<file path="config.mk">
export PLATFORM = asap7
export DESIGN_NAME = regfile_wb_queue
export DESIGN_NICKNAME = d
export VERILOG_FILES = /design/src/rtl/regfile_wb_queue.sv
export SDC_FILE = /design/constraint.sdc
export NUM_CORES = 1
export LEC_CHECK = 0
export BUFFER_PORTS_ARGS = -buffer_cell BUFx4_ASAP7_75t_R
export CAP_MARGIN = 20
export CORE_MARGIN = 0.5
export CORE_UTILIZATION = 55
export CORNER = BC
export DETAILED_ROUTE_END_ITERATION = 16
export PLACE_DENSITY = 0.83
export SYNTH_ARGS = -nofsm -noshare
export SYNTH_HDL_FRONTEND = slang
export SYNTH_SLANG_ARGS = --single-unit
</file>
<file path="constraint.sdc">
# times in ps, capacitances in fF
create_clock -name clk -period 310 [get_ports clk]
set_clock_uncertainty 20 [all_clocks]
set_input_delay 15.5 -clock clk [delete_from_list [all_inputs] [get_ports clk]]
set_output_delay 15.5 -clock clk [all_outputs]
set_load 2 [all_outputs]
</file>
<file path="src/rtl/regfile_wb_queue.sv">
// In-order write-back queue feeding the register-file write port, with an
// optional read bypass from queued entries (enabled by REGFILE_WB_BYPASS_EN).
module regfile_wb_queue #(
  parameter int unsigned DEPTH = 4
) (
  input  logic        clk,
  input  logic        rst,
  input  logic        in_valid,
  output logic        in_ready,
  input  logic [4:0]  in_dest,
  input  logic [31:0] in_data,
  input  logic        wb_hold,
  output logic        wb_we,
  output logic [4:0]  wb_addr,
  output logic [31:0] wb_data,
  input  logic [4:0]  rd_addr1,
  input  logic [4:0]  rd_addr2,
  input  logic [31:0] rf_data1,
  input  logic [31:0] rf_data2,
  output logic [31:0] fwd_data1,
  output logic [31:0] fwd_data2,
  output logic        fwd_hit1,
  output logic        fwd_hit2,
  output logic        empty
);

  localparam int unsigned AW = (DEPTH > 1) ? $clog2(DEPTH) : 1;
  localparam int unsigned CW = AW + 1;
  localparam int unsigned RW = 5;
  localparam int unsigned DW = 32;

  typedef struct packed {
    logic [RW-1:0] dest;
    logic [DW-1:0] data;
  } wb_entry_t;

  wb_entry_t     r_mem [DEPTH];
  logic [AW-1:0] r_rd_ptr;
  logic [AW-1:0] r_wr_ptr;
  logic [CW-1:0] r_count;

  logic w_empty;
  logic w_push;
  logic w_enq;
  logic w_pop;

  // Ready ignores a same-cycle pop, so a full queue stalls producers for a cycle.
  assign w_empty  = (r_count == '0);
  assign in_ready = (r_count < CW'(DEPTH));
  assign w_push   = in_valid && in_ready;
  assign w_enq    = w_push && (in_dest != '0);
  assign w_pop    = wb_we;
  assign empty    = w_empty;

  assign wb_we   = !w_empty && !wb_hold;
  assign wb_addr = w_empty ? '0 : r_mem[r_rd_ptr].dest;
  assign wb_data = w_empty ? '0 : r_mem[r_rd_ptr].data;

  always_ff @(posedge clk) begin
    if (rst) begin
      r_rd_ptr <= '0;
      r_wr_ptr <= '0;
      r_count  <= '0;
    end else begin
      if (w_enq) r_wr_ptr <= r_wr_ptr + AW'(1);
      if (w_pop) r_rd_ptr <= r_rd_ptr + AW'(1);
      case ({w_enq, w_pop})
        2'b10:   r_count <= r_count + CW'(1);
        2'b01:   r_count <= r_count - CW'(1);
        default: r_count <= r_count;
      endcase
    end
  end

  // Storage is not reset; entries are only meaningful while covered by r_count.
  always_ff @(posedge clk) begin
    if (w_enq) r_mem[r_wr_ptr] <= '{dest: in_dest, data: in_data};
  end

`ifdef REGFILE_WB_BYPASS_EN
  // Walk oldest to youngest so the youngest matching entry wins.
  always_comb begin
    fwd_hit1  = 1'b0;
    fwd_hit2  = 1'b0;
    fwd_data1 = rf_data1;
    fwd_data2 = rf_data2;
    for (int unsigned i = 0; i < DEPTH; i++) begin
      if (CW'(i) < r_count) begin
        if ((rd_addr1 != '0) && (r_mem[AW'(r_rd_ptr + AW'(i))].dest == rd_addr1)) begin
          fwd_hit1  = 1'b1;
          fwd_data1 = r_mem[AW'(r_rd_ptr + AW'(i))].data;
        end
        if ((rd_addr2 != '0) && (r_mem[AW'(r_rd_ptr + AW'(i))].dest == rd_addr2)) begin
          fwd_hit2  = 1'b1;
          fwd_data2 = r_mem[AW'(r_rd_ptr + AW'(i))].data;
        end
      end
    end
  end
`else
  logic w_unused_rd;
  assign w_unused_rd = ^{rd_addr1, rd_addr2};
  assign fwd_data1   = rf_data1;
  assign fwd_data2   = rf_data2;
  assign fwd_hit1    = 1'b0;
  assign fwd_hit2    = 1'b0;
`endif

endmodule

</file>
==> run summary <==
The post-synthesis sequential area ratio is a little over two fifths. After routing the design area is 131.5 µm². The routability-driven placement congestion ratio is around 0.52.

The total global-route track usage is between 10 and 15%. The antenna diode count came out at 0. The fraction of final layout cells with drive strength greater than 1 came out at 43.92%. The delay of the slowest cell on the worst path is between 60 and 70 ps.

The final critical-path share of the clock period came out at 96.88%. The area of the mapped netlist is between 100 and 150 µm². The hold violation count in the final report was 0. STA puts the critical path data arrival time at 265 ps. Counting every instance in the synthesized netlist gives between 800 and 900. The layout has between 900 and 1000 filler cells. The synthesized design devotes to its leading area cell type 41.88% of total area. The kind of path behind the tightest hold check is in2reg. The number of buffer and inverter stages on the critical path came out at 2. The achievable frequency is about 3300 MHz. The max-cap violation count is 0. The pin count of the biggest net entering global routing is 80. Traced cell by cell, the critical path runs through BUFx6f -> OA211x2 -> OA21x2 -> BUFx4. Dividing the detail-routed wire length by the instance count gives roughly 1.7 µm. The leakage dissipation is slightly above 80 nW. After synthesis the netlist holds a flip-flop and latch count of 157. Yosys attributes the largest share of cell area to DFFHQNx1_ASAP7_75t_R 42%, NOR2x1_ASAP7_75t_R 12%, AO21x1_ASAP7_75t_R 10%.

The synthesized area divided by synthesized cell count came out at around 0.12 µm². By count the netlist is led by 157 x DFFHQNx1_ASAP7_75t_R, 149 x NOR2x1_ASAP7_75t_R, 129 x AO21x1_ASAP7_75t_R. The top fanout value on the critical path came out at 60. The overflow left after global routing came out at 0. The area occupied by multi-input gates came out at ~50 µm². The H-tree generated during clock tree synthesis spans 4 levels. The via total after detailed routing came out at approximately 7800. The number of port buffers is 80. The worst-skew pair later-pin latency is roughly 62 ps.

The number of endpoints failing setup at the final stage is 0. The sequential cells in the finished layout cover a total of 45.81 µm². The clock drives about 160 sinks. The final worst setup slack is 9.670 ps. Measured against its own limit, the worst slew margin works out to 63.55%.

For this run, asynchronously set or reset flops after synthesis account for 0%. The number of distinct standard cells referenced by the synthesized netlist is 29. DFFHQNx1_ASAP7_75t_R is the most common cell in the netlist. The via count of the first global-routing pass came to between 7000 and 8000. The count of nets after finishing is about 1200.

The worst-case setup slack after placement came out at around 83 ps. The global-route wire length before repair came out at between 3000 and 4000 µm. The TritonCTS buffer count came out at 17.

Counting along the longest clock path gives a buffer depth of 2. The number of gates resized after CTS was 0. The family with the most delay on the worst path is flip-flops. The power density over the cells came out at roughly 26000 nW/µm². The worst vdd rail ir drop is between 6000 and 7000 µV. The required time at the worst-slack endpoint is 275 ps.

The first-pass iteration count of the detailed router came out at 4. The flow ran to the end, and the final reports show no timing, DRC or antenna violations. The worst setup path is launched from a flip-flop. DFFHQNx1_ASAP7_75t_R takes more of the synthesized area than any other cell. The worst setup path is of the reg2out kind. TritonCTS built the clock tree. On the critical path, the stage with the largest delay is an instance of DFFHQNx3_ASAP7_75t_R.

The routed wire length came out at around 2000 µm. STA classifies the critical path endpoint as a primary output. After detailed routing, the number of remaining DRC violations is 0. After clock tree synthesis, the clock-pin slew on the worst setup and hold paths is 13 ps. Summing all placed instances gives a cell area of approximately 110 µm². The final critical delay including setup and external delays is 300.3 ps. Setup repair after global routing left no endpoint under its margin. The number of max-slew violations in the final report came out at 0. The root cell of the clock tree is BUFx4_ASAP7_75t_R. The number of setup buffers added after CTS came out at 0. For the final routed database, the setup TNS stands at 0 ps. The most used flip-flop cell after synthesis is DFFHQNx1_ASAP7_75t_R.

Pin placement for this block handled 221 I/O pins. The horizontal die dimension is 15.10 µm. In this run the remaining antenna-violating nets after routing total 0.

The total area inside the core boundary comes to between 150 and 200 µm². The DRC marker count from the first detailed-route iteration came out at 189. The via-per-instance ratio is ~6.6. The die outline area is around 230 µm². Once the floorplan was initialized, standard cells occupied 55.45% of the core. The number of warning messages in the yosys log came out at 1. The total number of placement rows came out at between 50 and 60. The die is between 15 and 20 µm tall.

The half-perimeter wire length after placement came out at roughly 1100 µm. The layout overhead on the synthesized area came out at 20.26%. At the pin with the least slew margin, the transition time is ~120 ps. On the final layout, the worst hold slack is 3.258 ps.
==> area by class of cell <==
class | instances | area share (%)
Multi-Input combinational cell | 511 | 37.17
Sequential cell | 157 | 34.85
Timing Repair Buffer | 293 | 18.81
Clock buffer | 28 | 3.849
Inverter | 82 | 2.728
Tap cell | 104 | 2.307
Clock inverter | 4 | 0.2218
Tie cell | 2 | 0.06655
==> worst min-delay path: stages <==
cell and delay [ps]:
BUFx2_ASAP7_75t_R 10, BUFx2_ASAP7_75t_R 12, BUFx2_ASAP7_75t_R 12, BUFx4_ASAP7_75t_R 17, BUFx2_ASAP7_75t_R 15, AO21x1_ASAP7_75t_R 15
==> sequential cells by signal, summed over array words and instances (netlist names), named ones only <==
name,flops
r_mem,148
r_count,3
r_rd_ptr,2
r_wr_ptr,2
==> through the flow <==
step           total power, mW  std cells  utilization, %
6_report                 3.455       1181           66.69
5_1_grt                  3.556       1181           66.69
4_1_cts                  3.448       1181           66.69
3_5_place_dp             2.606        951           56.65
3_3_place_gp             2.593        951           56.65
2_1_floorplan            2.443        882               -
==> metal layers <==
metal,part of all wire (%),wire (µm),global-route usage (%),vias up
M3,50,986,22.39,342
M7,0,0,0,-
M1,-,-,-,3168
M5,3.5,68,3.079,26
M4,8.1,159,2.672,170
M2,38,749,24.38,4072
M6,0.15,3,0.3741,0
==> cell usage in the layout (no fill, tap or decap), drive strengths merged, types with 2 or more instances in the layout <==
cell type / count
NOR3: 2
BUF: 321
DFFHQN: 157
TIELO: 2
NAND2: 75
INV: 86
AND4: 5
NOR2: 149
XNOR2: 3
AND2: 5
AO21: 149
OA21: 39
OA211: 74
OR3: 2
==> report_power, final <==
group	leakage (nW)	total, mW	internal [mW]	switching (mW)
registers	24.0	1.49	1.27	0.224
logic	51.8	1.22	0.747	0.477
clock network	4.89	0.737	0.450	0.287
==> final timing paths <==
kind                   to  depth (start not counted)  slack [ps]          from
max           wb_data[18]                          4          10     flip-flop
max reg2reg  r_mem[1][13]                          6          58    r_count[2]
min reg2reg  r_mem[2][18]                          2          30  r_mem[2][18]
min          r_mem[2][18]                          6           3   in_data[18]
==> logic make-up after synthesis <==
family,synth area share (%)
compound gates,24.50
simple gates,19.61
buf+inv,13.38
flops,41.88
xor+xnor,0.5869
other cells,0.04002
==> repair_timing <==
action	CTS	global route
setup endpoints to repair	0	10
hold buffers	198	0
endpoints found under the hold margin	157	0
Note: power is estimated with default switching activity, not from simulation.
